### src/rtl/sseg_scan_ctrl.sv
// ---------------------------------------------------------------------------
// sseg_scan_ctrl
//   Owns a 4-digit, common-anode seven-segment display. It time-multiplexes
//   the digits and accepts new 16-bit hex values from the core over a
//   valid/ready handshake. A new value waits in a pending buffer and is
//   committed only at a frame boundary, so one frame never mixes old and
//   new data.
//
// Ports
//   clk       in   system clock, rising edge
//   reset     in   asynchronous, active-high reset
//   wr_valid  in   producer presents wr_data / wr_dp
//   wr_ready  out  controller can accept a word (pending buffer empty)
//   wr_data   in   four hex nibbles, [3:0] = digit 0 (rightmost)
//   wr_dp     in   decimal-point enables, bit i = digit i, 1 = lit
//   blank_lz  in   1 = blank leading zero digits (digit 0 never blanked)
//   an        out  digit anodes, active-low, one-hot-low
//   sseg      out  [7] = dp, [6:0] = g..a, all active-low
// ---------------------------------------------------------------------------
module sseg_scan_ctrl #(
  parameter int unsigned REFRESH_DIV = 50000,
  parameter int unsigned CNT_W       = 16
) (
  input  logic        clk,
  input  logic        reset,
  input  logic        wr_valid,
  output logic        wr_ready,
  input  logic [15:0] wr_data,
  input  logic [3:0]  wr_dp,
  input  logic        blank_lz,
  output logic [3:0]  an,
  output logic [7:0]  sseg
);

  localparam int unsigned DIGITS   = 4;
  localparam int unsigned IDX_W    = 2;
  localparam int unsigned DATA_W   = 16;
  localparam logic [CNT_W-1:0] CNT_LAST = CNT_W'(REFRESH_DIV - 1);
  localparam logic [IDX_W-1:0] IDX_LAST = IDX_W'(DIGITS - 1);

  // Pending-buffer occupancy; FULL means a word waits for the frame boundary.
  typedef enum logic {
    PEND_EMPTY = 1'b0,
    PEND_FULL  = 1'b1
  } pend_state_e;

  pend_state_e        pend_state_q, pend_state_d;
  logic [CNT_W-1:0]   cnt_q, cnt_d;
  logic [IDX_W-1:0]   idx_q, idx_d;
  logic [DATA_W-1:0]  pend_data_q, pend_data_d;
  logic [DIGITS-1:0]  pend_dp_q, pend_dp_d;
  logic [DATA_W-1:0]  disp_q, disp_d;
  logic [DIGITS-1:0]  dp_q, dp_d;
  logic [3:0]         an_q, an_d;
  logic [7:0]         sseg_q, sseg_d;

  logic               tick;
  logic               frame_end;
  logic [3:0]         nibble;
  logic               blank;
  logic [6:0]         seg7;

  // Active-low {g..a} pattern for one hex digit.
  function automatic logic [6:0] hex7(input logic [3:0] v);
    logic [6:0] s;
    s = 7'h7F;
    case (v)
      4'h0: s = 7'h40;
      4'h1: s = 7'h79;
      4'h2: s = 7'h24;
      4'h3: s = 7'h30;
      4'h4: s = 7'h19;
      4'h5: s = 7'h12;
      4'h6: s = 7'h02;
      4'h7: s = 7'h78;
      4'h8: s = 7'h00;
      4'h9: s = 7'h10;
      4'hA: s = 7'h08;
      4'hB: s = 7'h03;
      4'hC: s = 7'h46;
      4'hD: s = 7'h21;
      4'hE: s = 7'h06;
      4'hF: s = 7'h0E;
    endcase
    return s;
  endfunction

  // Refresh counter and digit index.
  always_comb begin
    tick      = (cnt_q == CNT_LAST);
    frame_end = tick && (idx_q == IDX_LAST);
    cnt_d     = tick ? '0 : cnt_q + CNT_W'(1);
    idx_d     = tick ? idx_q + IDX_W'(1) : idx_q;
  end

  // Pending buffer: accept while empty, commit to the display on frame_end.
  // A write landing on a frame_end while empty is only latched; it waits a
  // full frame, which keeps every frame built from a single value.
  always_comb begin
    pend_state_d = pend_state_q;
    pend_data_d  = pend_data_q;
    pend_dp_d    = pend_dp_q;
    disp_d       = disp_q;
    dp_d         = dp_q;
    case (pend_state_q)
      PEND_EMPTY: begin
        if (wr_valid) begin
          pend_data_d  = wr_data;
          pend_dp_d    = wr_dp;
          pend_state_d = PEND_FULL;
        end
      end
      PEND_FULL: begin
        if (frame_end) begin
          disp_d       = pend_data_q;
          dp_d         = pend_dp_q;
          pend_state_d = PEND_EMPTY;
        end
      end
      default: pend_state_d = PEND_EMPTY;
    endcase
  end

  // Digit selection, leading-zero blanking and segment decode.
  always_comb begin
    nibble = disp_q[3:0];
    blank  = 1'b0;
    case (idx_q)
      2'd0: begin
        nibble = disp_q[3:0];
        blank  = 1'b0;
      end
      2'd1: begin
        nibble = disp_q[7:4];
        blank  = (disp_q[15:4] == 12'h000);
      end
      2'd2: begin
        nibble = disp_q[11:8];
        blank  = (disp_q[15:8] == 8'h00);
      end
      2'd3: begin
        nibble = disp_q[15:12];
        blank  = (disp_q[15:12] == 4'h0);
      end
      default: begin
        nibble = disp_q[3:0];
        blank  = 1'b0;
      end
    endcase
    seg7   = (blank && blank_lz) ? 7'h7F : hex7(nibble);
    an_d   = ~(4'b0001 << idx_q);
    sseg_d = {~dp_q[idx_q], seg7};
  end

  // State and output registers.
  always_ff @(posedge clk or posedge reset) begin
    if (reset) begin
      pend_state_q <= PEND_EMPTY;
      cnt_q        <= '0;
      idx_q        <= '0;
      pend_data_q  <= '0;
      pend_dp_q    <= '0;
      disp_q       <= '0;
      dp_q         <= '0;
      an_q         <= 4'b1111;
      sseg_q       <= 8'hFF;
    end else begin
      pend_state_q <= pend_state_d;
      cnt_q        <= cnt_d;
      idx_q        <= idx_d;
      pend_data_q  <= pend_data_d;
      pend_dp_q    <= pend_dp_d;
      disp_q       <= disp_d;
      dp_q         <= dp_d;
      an_q         <= an_d;
      sseg_q       <= sseg_d;
    end
  end

  assign wr_ready = (pend_state_q == PEND_EMPTY);
  assign an       = an_q;
  assign sseg     = sseg_q;

endmodule
### config.mk
export PLATFORM = asap7
export DESIGN_NAME = sseg_scan_ctrl
export DESIGN_NICKNAME = d
export VERILOG_FILES = /design/src/rtl/sseg_scan_ctrl.sv
export SDC_FILE = /design/constraint.sdc
export NUM_CORES = 1
export LEC_CHECK = 0
export ABC_AREA = 1
export BUFFER_PORTS_ARGS = -buffer_cell BUFx2_ASAP7_75t_R
export CORE_ASPECT_RATIO = 0.8
export CORE_UTILIZATION = 43
export CORNER = BC
export CTS_BUF_LIST = BUFx16f_ASAP7_75t_R
export CTS_CLUSTER_SIZE = 40
export DETAILED_ROUTE_END_ITERATION = 10
export REMOVE_ABC_BUFFERS = 1
export SLEW_MARGIN = 20
export SYNTH_ARGS = -nofsm -noshare
export SYNTH_HDL_FRONTEND = slang
export SYNTH_SLANG_ARGS = --single-unit
### constraint.sdc
# times in ps, capacitances in fF
create_clock -name clk -period 470 [get_ports clk]
set_input_delay 70.5 -clock clk [delete_from_list [all_inputs] [get_ports clk]]
set_output_delay 70.5 -clock clk [all_outputs]
set_load 1 [all_outputs]
======== After elaboration in Yosys (flattened, before gate mapping) ========
Memory sizes are Yosys's and may differ from the RTL's.
Index checks and enable logic that the tools add are counted.
storage, ports and cells
  register bits after elaboration ......... 71
  memory bits (read-only) ................. 112
  word-level logic and storage cells ...... 38
  memories ................................ 1
memories
  name             depth  bits a word  rd ports  clocked after memory_dff  wr ports  line  text
  (no name shown)  16     7            1         0                         0         67    case (v)
cells by class
  add/subtract/negate cells ............... 2
  magnitude comparators ................... 1
  equality and inequality tests ........... 4
  shift operators ......................... 1
  mux-type cells .......................... 9
  bitwise gates (word level) .............. 3
  reductions and logical operators ........ 8
operators by type and width
  cell                                                                   number
  16-bit by 1-bit adder with 16-bit output, second input constant        1
  16-bit equality test, second input constant                            1
  16-bit 2-to-1 mux                                                      1
  4-bit case mux with 4 select lines                                     1
  12-bit logical NOT                                                     1
  8-bit logical NOT                                                      1
  7-bit 2-to-1 mux                                                       1
  2-bit equality test, second input constant                             2
  4-bit logical NOT                                                      1
  4-bit inverter                                                         1
  1-bit case mux with 4 select lines                                     1
  2-bit AND reduction                                                    2
  1-bit by 2-bit left shift with 4-bit output, first input constant      1
  2-bit by 3-bit < comparator with 1-bit output, second input constant   1
  1-bit 2-to-1 mux                                                       3
  2-bit by 1-bit adder with 2-bit output, second input constant          1
  1-bit binary-select mux with 2-bit select                              1
  2-bit by 1-bit equality test with 1-bit output, second input constant  1
  1-bit logical AND                                                      2
  2-bit logical NOT                                                      1
  1-bit inverter                                                         2
  1-bit case mux with 2 select lines                                     1

======== Longest topological paths before layout ========
Gate-level depths: netlist (run 1).
  depth after elaboration ................. 4
  depth in mapped cells ................... 11
  depth with buffers taken out ............ 10

======== Least setup slack after synthesis (run 1) ========
OpenSTA, ideal clock, no wires.
  path type ............................... flip-flop to flip-flop
  start ................................... register idx_q[0]
  end ..................................... register sseg_q[3], in the netlist sseg[3]
  setup time .............................. 15.0 ps
  data arrival time ....................... 184.6 ps
  data required time ...................... 455.0 ps
  setup slack ............................. 270.4 ps
  stages on the path, launching flop included .. 11
  cells stage by stage .................... DFFASRHQNx1 BUFx12f NAND2x2 NOR2x1 NOR2x1 NAND2x2 INVx4 NAND2x2 AOI21x1 NAND2x1 NAND2x1
on the way
  longest elaborated chain between the ends .. 4
  elaborated cells on any way between the ends .. 9
ends and longest elaborated chain
  item                                                                                      line  text
  start: declaration                                                                        49    logic [IDX_W-1:0] idx_q, idx_d;
  start signal: assignment                                                                  170   idx_q <= idx_d;
  2-bit equality test (tied with other cells)                                               128   case (idx_q)
  4-bit case mux with 4 select lines or 1-bit case mux with 4 select lines (tied branches)  128
  memory 16 x 7 bit or 1-bit logical AND (tied branches)                                    -
  7-bit 2-to-1 mux (*)                                                                      150   seg7 = (blank && blank_lz) ? 7'h7F : hex7(nibble);
  via seg7[3]                                                                               61    logic [6:0] seg7;
  end signal: assignment                                                                    176   sseg_q <= sseg_d;
  end: declaration                                                                          55    logic [7:0] sseg_q, sseg_d;
Mark *: on every way through the listed nets, which the timed path passes. The rest lies on a longest branch.
A chain may end at the register's enable or synchronous reset.

======== Final worst setup path (run 1) ========
  start ................................... register idx_q[0]
  end ..................................... register disp_q[12]
on the way
  longest elaborated chain between the ends .. 3
ends and longest elaborated chain
  item                                  line  text
  2-bit equality test                   91    frame_end = tick && (idx_q == IDX_LAST);
  1-bit logical AND                     91
  2-bit AND reduction (no source line)  -
  end signal: assignment                173   disp_q <= disp_d;
  end: declaration                      52    logic [DATA_W-1:0] disp_q, disp_d;
Every way passes these cells.

==> results of run 1 <==
flip-flops by register name, summed over array words and instances, names as in the netlist:
name and flops:
disp_q 16, an 4, pend_dp_q 4, pend_state_q 1, sseg 8, idx_q 2, pend_data_q 16, dp_q 4
cnt_q 16
cell usage in the layout, fill, tap and decap left out, types with 6 or more instances in the layout:
master / count
NOR2x1_ASAP7_75t_R: 44
TIEHIx1_ASAP7_75t_R: 71
INVx1_ASAP7_75t_R: 62
AOI21x1_ASAP7_75t_R: 13
BUFx2_ASAP7_75t_R: 36
OAI21x1_ASAP7_75t_R: 33
NAND2x2_ASAP7_75t_R: 6
AO21x1_ASAP7_75t_R: 26
XOR2x2_ASAP7_75t_R: 9
NAND3x1_ASAP7_75t_R: 23
AND3x1_ASAP7_75t_R: 12
BUFx16f_ASAP7_75t_R: 9
NAND2x1_ASAP7_75t_R: 24
DFFASRHQNx1_ASAP7_75t_R: 71
where the power goes:
| group | internal [mW] | switching (mW) | leakage [nW] |
|---|---|---|---|
| clock network | 0.180 | 0.104 | 3.25 |
| logic | 0.00381 | 0.0112 | 23.2 |
| registers | 0.154 | 0 | 7.97 |
| total | 0.337 | 0.115 | 34.4 |
per-stage QoR:
| step | util (%) | hold WS, ps |
|---|---|---|
| 6_report | 52.0 | 36.2 |
| 5_1_grt | 52.0 | 37.2 |
| 4_1_cts | 52.0 | 36.3 |
| 3_5_place_dp | 49.3 | 37.1 |
| 3_3_place_gp | 49.3 | 36.6 |
| 2_1_floorplan | - | 35.0 |
logic make-up after synthesis:
family | count (synthesis) | share of synthesized area, %
AOI/OAI and AO/OA | 79 | 15.3
xor gates and xnor gates | 9 | 2.60
buffers and inverters | 80 | 7.95
DFF | 71 | 48.5
other | 1 | 0.0788
and+or+nand+nor | 132 | 25.6
per-layer routing:
layer / track usage [%] / vias up / routed length (um)
M5: 2.07 / 0 / 25
M3: 11.0 / 125 / 375
M2: 16.2 / 1828 / 387
M7: 0 / - / 0
M6: 0 / 0 / 0
M1: - / 1322 / -
M4: 3.01 / 24 / 68
final cells by class:
| type | instances | area, um^2 |
|---|---|---|
| Multi-Input combinational cell | 220 | 24.2 |
| Inverter | 66 | 3.06 |
| Tie cell | 71 | 3.11 |
| Clock inverter | 7 | 0.481 |
| Clock buffer | 9 | 2.89 |
| Tap cell | 74 | 2.16 |
| Fill cell | 642 | 60.6 |
| Timing Repair Buffer | 39 | 2.89 |
| Sequential cell | 71 | 26.9 |
worst max path at each step:
stage                         from            to  slack [ps]  cells past startpoint
final                     idx_q[0]    disp_q[12]         197                      6
after global routing      idx_q[0]    disp_q[12]         188                      6
after CTS                 idx_q[0]  pend_state_q         199                      6
after detailed placement  idx_q[0]  pend_state_q         202                      6
after global placement    idx_q[0]  pend_state_q         206                      6
after floorplan           idx_q[0]  pend_state_q         146                      6
==> out/metrics.yaml, run 1 <==
worst-path-max-fanout: 21
placement_rows: 37
floorplan.die_area_um2: 179
worst-setup-path-type: "flip-flop to flip-flop"
port_buffers: 36
setup_total_negative_slack_ps: 0
synthDominantCellAreaShare_pct: 48.5
worstHoldPathType: "flip-flop to flip-flop"
worstRegToRegCells: 6
final_min_period_over_clock_period_pct: 58.1
remaining_drc_errors: 0
tritoncts.num_buffers: 9
slowest_delay_ps: 87
layout-drive-gt1-share_pct: 18.2
most_numerous_cell_in_the_yosys_netlist: "DFFASRHQNx1_ASAP7_75t_R"
finalWeightedCongestion: 0.535
diodes: 0
synthesis.yosys.warnings: 1
rsz0062_at_grt: "no"
timing.fmax_mhz: 3660
tightestPinTransition_ps: 167
detail_route.wirelength_um: 855
post-synth-top-area-cell: "DFFASRHQNx1_ASAP7_75t_R"
status: "complete, no violations"
netlist_area_um2: 55.5
area_growth_syn_to_layout_pct: 18.2
placement.cell_area_um2: 62.3
finalPower_uw: 453
finalWorstSetupSlack_ps: 197
postCtsHoldBufs: 0
timing.max_cap.violations: 0
power.density_mw_per_mm2: 6890
cts-htree-levels: 3
worstHoldStart: "cnt_q[0]"
dpl_worst_slack_ps: 202
core-area_um2: 126
critical_path.reg2reg.startpoint: "idx_q[0]"
cpMaxStageDelayCell: "DFFASRHQNx1_ASAP7_75t_R"
post_cts_resized: 0
ys_ff_latch: 71
floorplan.die.height_um: 12.2
setup_violations: 0
synth-seq-area-share_pct: 48.5
post-place-cells: 541
grt_usage_pct: 6.47
post-cts-setup-buffers: 0
worst_setup_path_start_kind: "flip-flop"
worst_path_most_repeated_cell: "NOR2x1_ASAP7_75t_R"
floorplan.io_pins: 37
antenna_violating_nets_post_route: 0
whs_endpoint: "cnt_q[0]"
setup.worst_path.end_class: "flip-flop"
worst-path-buf-inv: 2
avgViaCountPerCell: 5.92
r2r_end: "disp_q[12]"
worstPathCellList: "INVx4 > NAND2x2 > NOR2x1 > INVx1 > NOR2x1 > OAI21x1"
initial_core_util_pct: 44.0
largest_net_degree_at_the_start_of_global_routing: 52
cell_leakage_power_nw: 34.4
path_delay_family: "simple AND/OR/NAND/NOR gates"
slew-limit-headroom_pct: 47.8
num-nets-final: 502
asyncSetResetFlopFracSynth_pct: 100
vdd_drop_max_uv: 2990
synth.top_cells.by_area: "DFFASRHQNx1_ASAP7_75t_R (48%), NOR2x1_ASAP7_75t_R (6.9%), OAI21x1_ASAP7_75t_R (6.9%)"
detail_route.iter0.violations: 41
finalHoldViolations: 0
timing.final.max_slew_violations: 0
synthCells: 372
grt_pass1_vias: 3126
timing.clock.skew_ps: 3.85
grt_first_pass_wirelength_um: 1480
syn-mean-instance-area_um2: 0.149
cts.clk_slew.worst_paths_ps: 8
clock_tree.buffer_depth: 2
cp_data_required_time_ps: 490
period_minus_slack_ps: 273
cts_root_buf: "BUFx16f_ASAP7_75t_R"
synth.cells.most_frequent: "DFFASRHQNx1_ASAP7_75t_R (71), INVx1_ASAP7_75t_R (63), NOR2x1_ASAP7_75t_R (44), OAI21x1_ASAP7_75t_R (33), AO21x1_ASAP7_75t_R (26)"
clock_tree_from_tritoncts: "done"
routed_via_count: 3299
grt_overflow: 0
layout.cell_area.non_filler_um2: 65.7
clk_latency_ps: 38
arrival_ps: 293
yosys.cell_types.count: 28
die_width_um: 14.7
finalNonFillerCells: 557
firstDrtPassIters: 2
place.detailed.hpwl_um: 622
numClockSinks: 71
synthFlopType: "DFFASRHQNx1_ASAP7_75t_R"
worst_hold_path.num_cells: 0
r2r_setup_slack_ps: 197
post_drt_wl_per_cell_um: 1.54
Power figures use the tool's default switching activity.
==> inputs of run 2 (changes only) <==
--- a/config.mk
+++ b/config.mk
@@ -5,7 +5,7 @@
 export SDC_FILE = /design/constraint.sdc
 export NUM_CORES = 1
 export LEC_CHECK = 0
-export ABC_AREA = 1
+export ABC_AREA = 0
 export BUFFER_PORTS_ARGS = -buffer_cell BUFx2_ASAP7_75t_R
 export CORE_ASPECT_RATIO = 0.8
 export CORE_UTILIZATION = 43
@@ -13,6 +13,7 @@
 export CTS_BUF_LIST = BUFx16f_ASAP7_75t_R
 export CTS_CLUSTER_SIZE = 40
 export DETAILED_ROUTE_END_ITERATION = 10
+export PLACE_DENSITY = 0.65
 export REMOVE_ABC_BUFFERS = 1
 export SLEW_MARGIN = 20
 export SYNTH_ARGS = -nofsm -noshare
==> constraint.sdc (replaced) <==
# times in ps, capacitances in fF
create_clock -name clk -period 240 [get_ports clk]
set_input_delay 36 -clock clk [delete_from_list [all_inputs] [get_ports clk]]
set_output_delay 36 -clock clk [all_outputs]
set_load 1 [all_outputs]
==> run 2 against run 1 <==
  * Final area fell by 5.3%
  * Largest power group unchanged
  * Area after synthesis fell by 9.0%
  * Critical path type unchanged
  * Critical path depth fell by 1
  * Maximum frequency rose by 21%
==> out/metrics.yaml, run 2 <==
synthesis.yosys.warnings: 1  # unchanged
finalWorstSetupSlack_ps: 14.1  # -183 ps
timing.fmax_mhz: 4430  # +21%
layout.cell_area.non_filler_um2: 62.2  # -5.3%
antenna_violating_nets_post_route: 0  # unchanged
floorplan.die_area_um2: 165  # -7.6%
postCtsHoldBufs: 0  # unchanged
remaining_drc_errors: 0  # unchanged
synthDominantCellAreaShare_pct: 53.2  # +4.8 points
nFillCells: 589  # -8.3%
num-nets-final: 459  # -8.6%
slowest_delay_ps: 58  # -28 ps
timing.final.max_slew_violations: 0  # unchanged
asyncSetResetFlopFracSynth_pct: 100  # unchanged
tightestPinTransition_ps: 125  # -42.3 ps
timing.clock.skew_ps: 3.38  # -0.467 ps
finalPower_uw: 952  # +110%
grt_first_pass_wirelength_um: 1380  # -7.1%
post-cts-setup-buffers: 0  # unchanged
initial_core_util_pct: 44.2  # +0.24 points
final_min_period_over_clock_period_pct: 94.1  # +36 points
cts-htree-levels: 3  # unchanged
arrival_ps: 247  # -46 ps
core-area_um2: 114  # -9.4%
tritoncts.num_buffers: 9  # unchanged
synthFlopType: "DFFASRHQNx1_ASAP7_75t_R"
place.detailed.hpwl_um: 615  # -1.1%
period_minus_slack_ps: 226  # -47.1 ps
finalWeightedCongestion: 0.546  # +2.2%
finalHoldViolations: 0  # unchanged
most_numerous_cell_in_the_yosys_netlist: "DFFASRHQNx1_ASAP7_75t_R"
syn-mean-instance-area_um2: 0.161  # +7.9%
post-synth-top-area-cell: "DFFASRHQNx1_ASAP7_75t_R"
detail_route.wirelength_um: 826  # -3.4%
grt_usage_pct: 6.60  # +0.13 points
synth-seq-area-share_pct: 53.2  # +4.8 points
setup.worst_path.end_class: "flip-flop"
placement.cell_area_um2: 58.8  # -5.6%
clock_tree.buffer_depth: 2  # unchanged
cell_leakage_power_nw: 33.7  # -2.2%
yosys.cell_types.count: 35  # +25%
sequential_cell_area_in_the_final_layout_um2: 26.9  # unchanged
die_width_um: 14.1  # -4.0%
synth.top_cells.by_area: "DFFASRHQNx1_ASAP7_75t_R (53%), NAND2x1_ASAP7_75t_R (6.7%), OA21x2_ASAP7_75t_R (6.3%)"
synth.cells.most_frequent: "DFFASRHQNx1_ASAP7_75t_R (71), NAND2x1_ASAP7_75t_R (39), OA21x2_ASAP7_75t_R (31), INVx1_ASAP7_75t_R (30), AND2x2_ASAP7_75t_R (29)"
worstPathCellList: "OR4x1 > OR5x1 > OR5x2 > AND2x2 > AOI21x1"
worst_setup_path_start_kind: "flip-flop"
post_drt_wl_per_cell_um: 1.62  # +5.5%
area_growth_syn_to_layout_pct: 23.0
netlist_area_um2: 50.6  # -9.0%
post_cts_resized: 0  # unchanged
biggestRegsByFlops: "cnt_q x16, disp_q x16, pend_data_q x16"
largest_net_degree_at_the_start_of_global_routing: 36  # -31%
detail_route.iter0.violations: 37  # -9.8%
cp_data_required_time_ps: 261  # -229 ps
cts.clk_slew.worst_paths_ps: 9  # about the same
multiInputGateArea_um2: 21.3  # -12%
timing.max_cap.violations: 0  # unchanged
worst-setup-path-type: "flip-flop to flip-flop"
setup_violations: 0  # unchanged
port_buffers: 36  # unchanged
floorplan.die.height_um: 11.7  # -3.8%
cts_root_buf: "BUFx16f_ASAP7_75t_R"
grt_pass1_vias: 2875  # -8.0%
slew-limit-headroom_pct: 61.1  # +13 points
floorplan.io_pins: 37  # unchanged
ys_ff_latch: 71  # unchanged
routed_via_count: 3136  # -4.9%
diodes: 0  # unchanged
grt_overflow: 0  # unchanged
cpMaxStageDelayCell: "OR5x2_ASAP7_75t_R"
placement_rows: 35  # -5.4%
firstDrtPassIters: 4  # +2
worstHoldPathType: "primary input to flip-flop"
clk_latency_ps: 38  # about the same
layout.cells.most_common_list: "DFFASRHQNx1_ASAP7_75t_R (71), TIEHIx1_ASAP7_75t_R (71), NAND2x1_ASAP7_75t_R (39)"
clock_tree_from_tritoncts: "done"
rsz0062_at_grt: "no"
worst-path-max-fanout: 15  # -29%
status: "complete, no violations"
layout-drive-gt1-share_pct: 36.6  # +18 points
dpl_worst_slack_ps: 18.3  # -183 ps
vdd_drop_max_uv: 4420  # +48%
synthCells: 314  # -16%
power.density_mw_per_mm2: 15300  # +120%
avgViaCountPerCell: 6.15  # +3.8%
numClockSinks: 71  # unchanged
[run 2: changes by cell type after synthesis, sizes merged, moves of 7 or more]
cell   change
AO21      -21
OA21      +27
NAND2      +9
OA211      +8
OR3        +8
XNOR2      +7
OAI21     -28
INV       -35
AND2      +24
NOR2      -42
NAND3     -22
[run 2: layer usage]
metal | track usage [%] | vias to the layer above | routed length (um) | part of all wire, %
M3 | 11.3 | 118 | 371 | 45
M6 | 0 | 0 | 0 | 0
M4 | 2.94 | 27 | 73 | 8.8
M1 | - | 1232 | - | -
M5 | 2.55 | 0 | 25 | 3.0
M2 | 16.1 | 1759 | 356 | 43
M7 | 0 | - | 0 | 0
[run 2: metrics by stage]
| step | util [%] | std cells | hold WS, ps | TNS [ps] |
|---|---|---|---|---|
| after CTS | 54.4 | 510 | 11.0 | 0 |
| final | 54.4 | 510 | 12.7 | 0 |
| after global placement | 51.5 | 494 | 41.0 | 0 |
| after detailed placement | 51.5 | 494 | 40.8 | 0 |
| after global routing | 54.4 | 510 | 10.2 | 0 |
| after floorplan | - | 373 | 39.5 | -4.32 |
[run 2: path summary, 6_finish.rpt]
path / startpoint / endpoint / slack (ps) / cells after the start
max reg2reg: cnt_q[3] / disp_q[0] / 14 / 5
min: wr_data[14] / pend_data_q[14] / 13 / 2
max in group asynchronous: reset / idx_q[1] / 141 / 3
min reg2reg: pend_data_q[3] / disp_q[3] / 39 / 1
min in group asynchronous: reset / cnt_q[13] / 28 / 2
max: cnt_q[3] / disp_q[0] / 14 / 5
[run 2: logic make-up (layout without fill, tap and decap cells)]
group                      Yosys count  after routing  synth area share (%)
AOI/OAI and AO/OA                   75             75                  17.5
xor gates and xnor gates            12             12                  3.81
adders and majority gates            1              1                 0.260
buffers and inverters               42             98                  4.53
DFF                                 71             71                  53.2
other                                1             71                0.0865
and+or+nand+nor                    112            112                  20.6
[run 2: cell type report]
| class | instances | share of cell area (%) |
|---|---|---|
| Timing Repair Buffer | 51 | 6.52 |
| Sequential cell | 71 | 43.3 |
| Tap cell | 70 | 3.28 |
| Clock inverter | 7 | 0.774 |
| Inverter | 31 | 2.23 |
| Tie cell | 71 | 4.99 |
| Multi-Input combinational cell | 200 | 34.3 |
| Clock buffer | 9 | 4.64 |
[run 2: critical path, delay by kind of cell, from the launching register on]
kind	cells	cell delay (ps)
compound gates	1	9
simple gates	4	152
flops	1	46
[run 2: where the power goes]
group          switching [mW]  internal [mW]  total (mW)  leakage [nW]
registers              0.0144          0.323       0.337          7.85
logic                  0.0302         0.0292      0.0594          22.6
clock network           0.203          0.352       0.555          3.25
==> inputs of run 3 (changes only) <==
--- a/config.mk
+++ b/config.mk
@@ -7,7 +7,6 @@
 export LEC_CHECK = 0
 export ABC_AREA = 0
 export BUFFER_PORTS_ARGS = -buffer_cell BUFx2_ASAP7_75t_R
-export CORE_ASPECT_RATIO = 0.8
 export CORE_UTILIZATION = 43
 export CORNER = BC
 export CTS_BUF_LIST = BUFx16f_ASAP7_75t_R
==> run 3 against run 2 <==
  * Maximum frequency fell by 1.4%
  * Hold slack got worse by 0.77 ps
  * Global-route usage fell by 0.062 points
  * First-iteration DRC count is 130% higher
  * Utilization up 0.28 points
  * Critical path depth unchanged
  * Via count increased by 0.61%
  * Sequential share of layout area did not move
  * Largest cell class unchanged
==> out/metrics.yaml, run 3 (synthesis results as in run 2) <==
status: "complete, no violations"
placement_rows: 39  # +11%
cts.clk_slew.worst_paths_ps: 9  # about the same
worstHoldPathType: "primary input to flip-flop"
post_cts_resized: 0  # unchanged
clock_tree.buffer_depth: 2  # unchanged
largest_net_degree_at_the_start_of_global_routing: 41  # +14%
tritoncts.num_buffers: 9  # unchanged
timing.final.max_slew_violations: 0  # unchanged
floorplan.die.height_um: 12.8  # +9.8%
power.density_mw_per_mm2: 15100  # -1.1%
timing.max_cap.violations: 0  # unchanged
numClockSinks: 71  # unchanged
routed_via_count: 3155  # +0.61%
rsz0062_at_grt: "no"
diodes: 0  # unchanged
slew-limit-headroom_pct: 55.5  # -5.6 points
grt_first_pass_wirelength_um: 1380  # about the same
finalHoldViolations: 0  # unchanged
detail_route.iter0.violations: 85  # +130%
setup.worst_path.end_class: "flip-flop"
antenna_violating_nets_post_route: 0  # unchanged
layout-drive-gt1-share_pct: 35.8  # -0.75 points
core-area_um2: 114  # -0.51%
avgViaCountPerCell: 6.11  # -0.56%
postCtsHoldBufs: 0  # unchanged
finish.utilization_pct: 54.7  # +0.28 points
die_width_um: 12.8  # -9.1%
finalWeightedCongestion: 0.556  # +1.8%
vdd_drop_max_uv: 6350  # +44%
worst-path-max-fanout: 15  # unchanged
placement.cell_area_um2: 58.9  # about the same
period_minus_slack_ps: 229  # +3.15 ps
tightestPinTransition_ps: 142  # +17.8 ps
timing.fmax_mhz: 4370  # -1.4%
multiInputGateArea_um2: 21.3  # unchanged
num-nets-final: 457  # -0.44%
place.detailed.hpwl_um: 589  # -4.2%
detail_route.wirelength_um: 819  # -0.85%
port_buffers: 36  # unchanged
floorplan.io_pins: 37  # unchanged
worst-setup-path-type: "flip-flop to flip-flop"
clk_latency_ps: 38  # about the same
finalPower_uw: 942  # -1.1%
dpl_worst_slack_ps: 13.7  # -4.59 ps
worst_setup_path_start_kind: "flip-flop"
timing.clock.skew_ps: 4.25  # +0.868 ps
layout.cell_area.non_filler_um2: 62.2  # unchanged
clock_tree_from_tritoncts: "done"
arrival_ps: 250  # +3 ps
floorplan.die_area_um2: 165  # -0.16%
remaining_drc_errors: 0  # unchanged
cts-htree-levels: 3  # unchanged
grt_usage_pct: 6.53  # -0.062 points
initial_core_util_pct: 44.5  # +0.23 points
nFillCells: 574  # -2.5%
finalWorstSetupSlack_ps: 11.0  # -3.15 ps
sequential_cell_area_in_the_final_layout_um2: 26.9  # unchanged
grt_pass1_vias: 2988  # +3.9%
layout.cells.most_common_list: "DFFASRHQNx1_ASAP7_75t_R (71), TIEHIx1_ASAP7_75t_R (71), NAND2x1_ASAP7_75t_R (39)"
cell_leakage_power_nw: 33.5  # -0.54%
area_growth_syn_to_layout_pct: 23.0  # unchanged
final_min_period_over_clock_period_pct: 95.4  # +1.3 points
cp_data_required_time_ps: 261  # about the same
firstDrtPassIters: 4  # unchanged
biggestRegsByFlops: "cnt_q x16, disp_q x16, pend_data_q x16"
cts_root_buf: "BUFx16f_ASAP7_75t_R"
setup_violations: 0  # unchanged
post_drt_wl_per_cell_um: 1.59  # -2.0%
grt_overflow: 0  # unchanged
post-cts-setup-buffers: 0  # unchanged
## run 3: cell count changes in the layout (fill, tap and decap cells not counted)
cell	before	now
BUFx3_ASAP7_75t_R	13	11
INVx1_ASAP7_75t_R	30	32
INVx3_ASAP7_75t_R	3	1
## run 3: power by group
part | internal, mW | total, mW | switching, mW
clock | 0.350 | 0.545 | 0.196
combinational | 0.0288 | 0.0591 | 0.0303
sequential | 0.323 | 0.338 | 0.0144
## run 3: cell type report
| cell class | count | share of cell area [%] |
|---|---|---|
| Sequential cell | 71 | 43.3 |
| Multi-Input combinational cell | 200 | 34.3 |
| Timing Repair Buffer | 49 | 6.24 |
| Tie cell | 71 | 4.99 |
| Clock buffer | 9 | 4.64 |
| Tap cell | 78 | 3.66 |
| Inverter | 31 | 2.23 |
| Clock inverter | 7 | 0.680 |
## run 3: per-layer routing
layer / wire length [um] / vias up / global-route usage, %
M7: 0 / - / 0
M6: 0 / 0 / 0
M5: 32 / 0 / 3.17
M4: 57 / 30 / 2.20
M3: 375 / 133 / 11.8
M2: 353 / 1764 / 15.3
M1: - / 1228 / -
## run 3: worst paths after layout
| check | slack [ps] | endpoint | startpoint | cells after the start |
|---|---|---|---|---|
| worst max-delay path | 11 | disp_q[7] | cnt_q[2] | 5 |
| worst min-delay path | 12 | pend_data_q[9] | wr_data[9] | 2 |
| worst max register to register | 11 | disp_q[7] | cnt_q[2] | 5 |
| worst min register to register | 39 | disp_q[3] | pend_data_q[3] | 1 |
| max in group asynchronous | 134 | pend_data_q[0] | reset | 3 |
| min in group asynchronous | 35 | cnt_q[14] | reset | 2 |
## run 3: critical path, stage by stage (launching register included)
cell and delay, ps:
DFFASRHQNx1_ASAP7_75t_R 50, OR4x1_ASAP7_75t_R 36, OR5x1_ASAP7_75t_R 34, OR5x2_ASAP7_75t_R 56
AND2x2_ASAP7_75t_R 25, AOI21x1_ASAP7_75t_R 9
## run 3: stage by stage
| step | TNS [ps] | hold slack, ps | std cells |
|---|---|---|---|
| after CTS | 0 | 11.3 | 516 |
| after global placement | 0 | 40.3 | 500 |
| final | 0 | 11.9 | 516 |
| after floorplan | -4.32 | 39.5 | 373 |
| after detailed placement | 0 | 40.5 | 500 |
| after global routing | 0 | 11.9 | 516 |
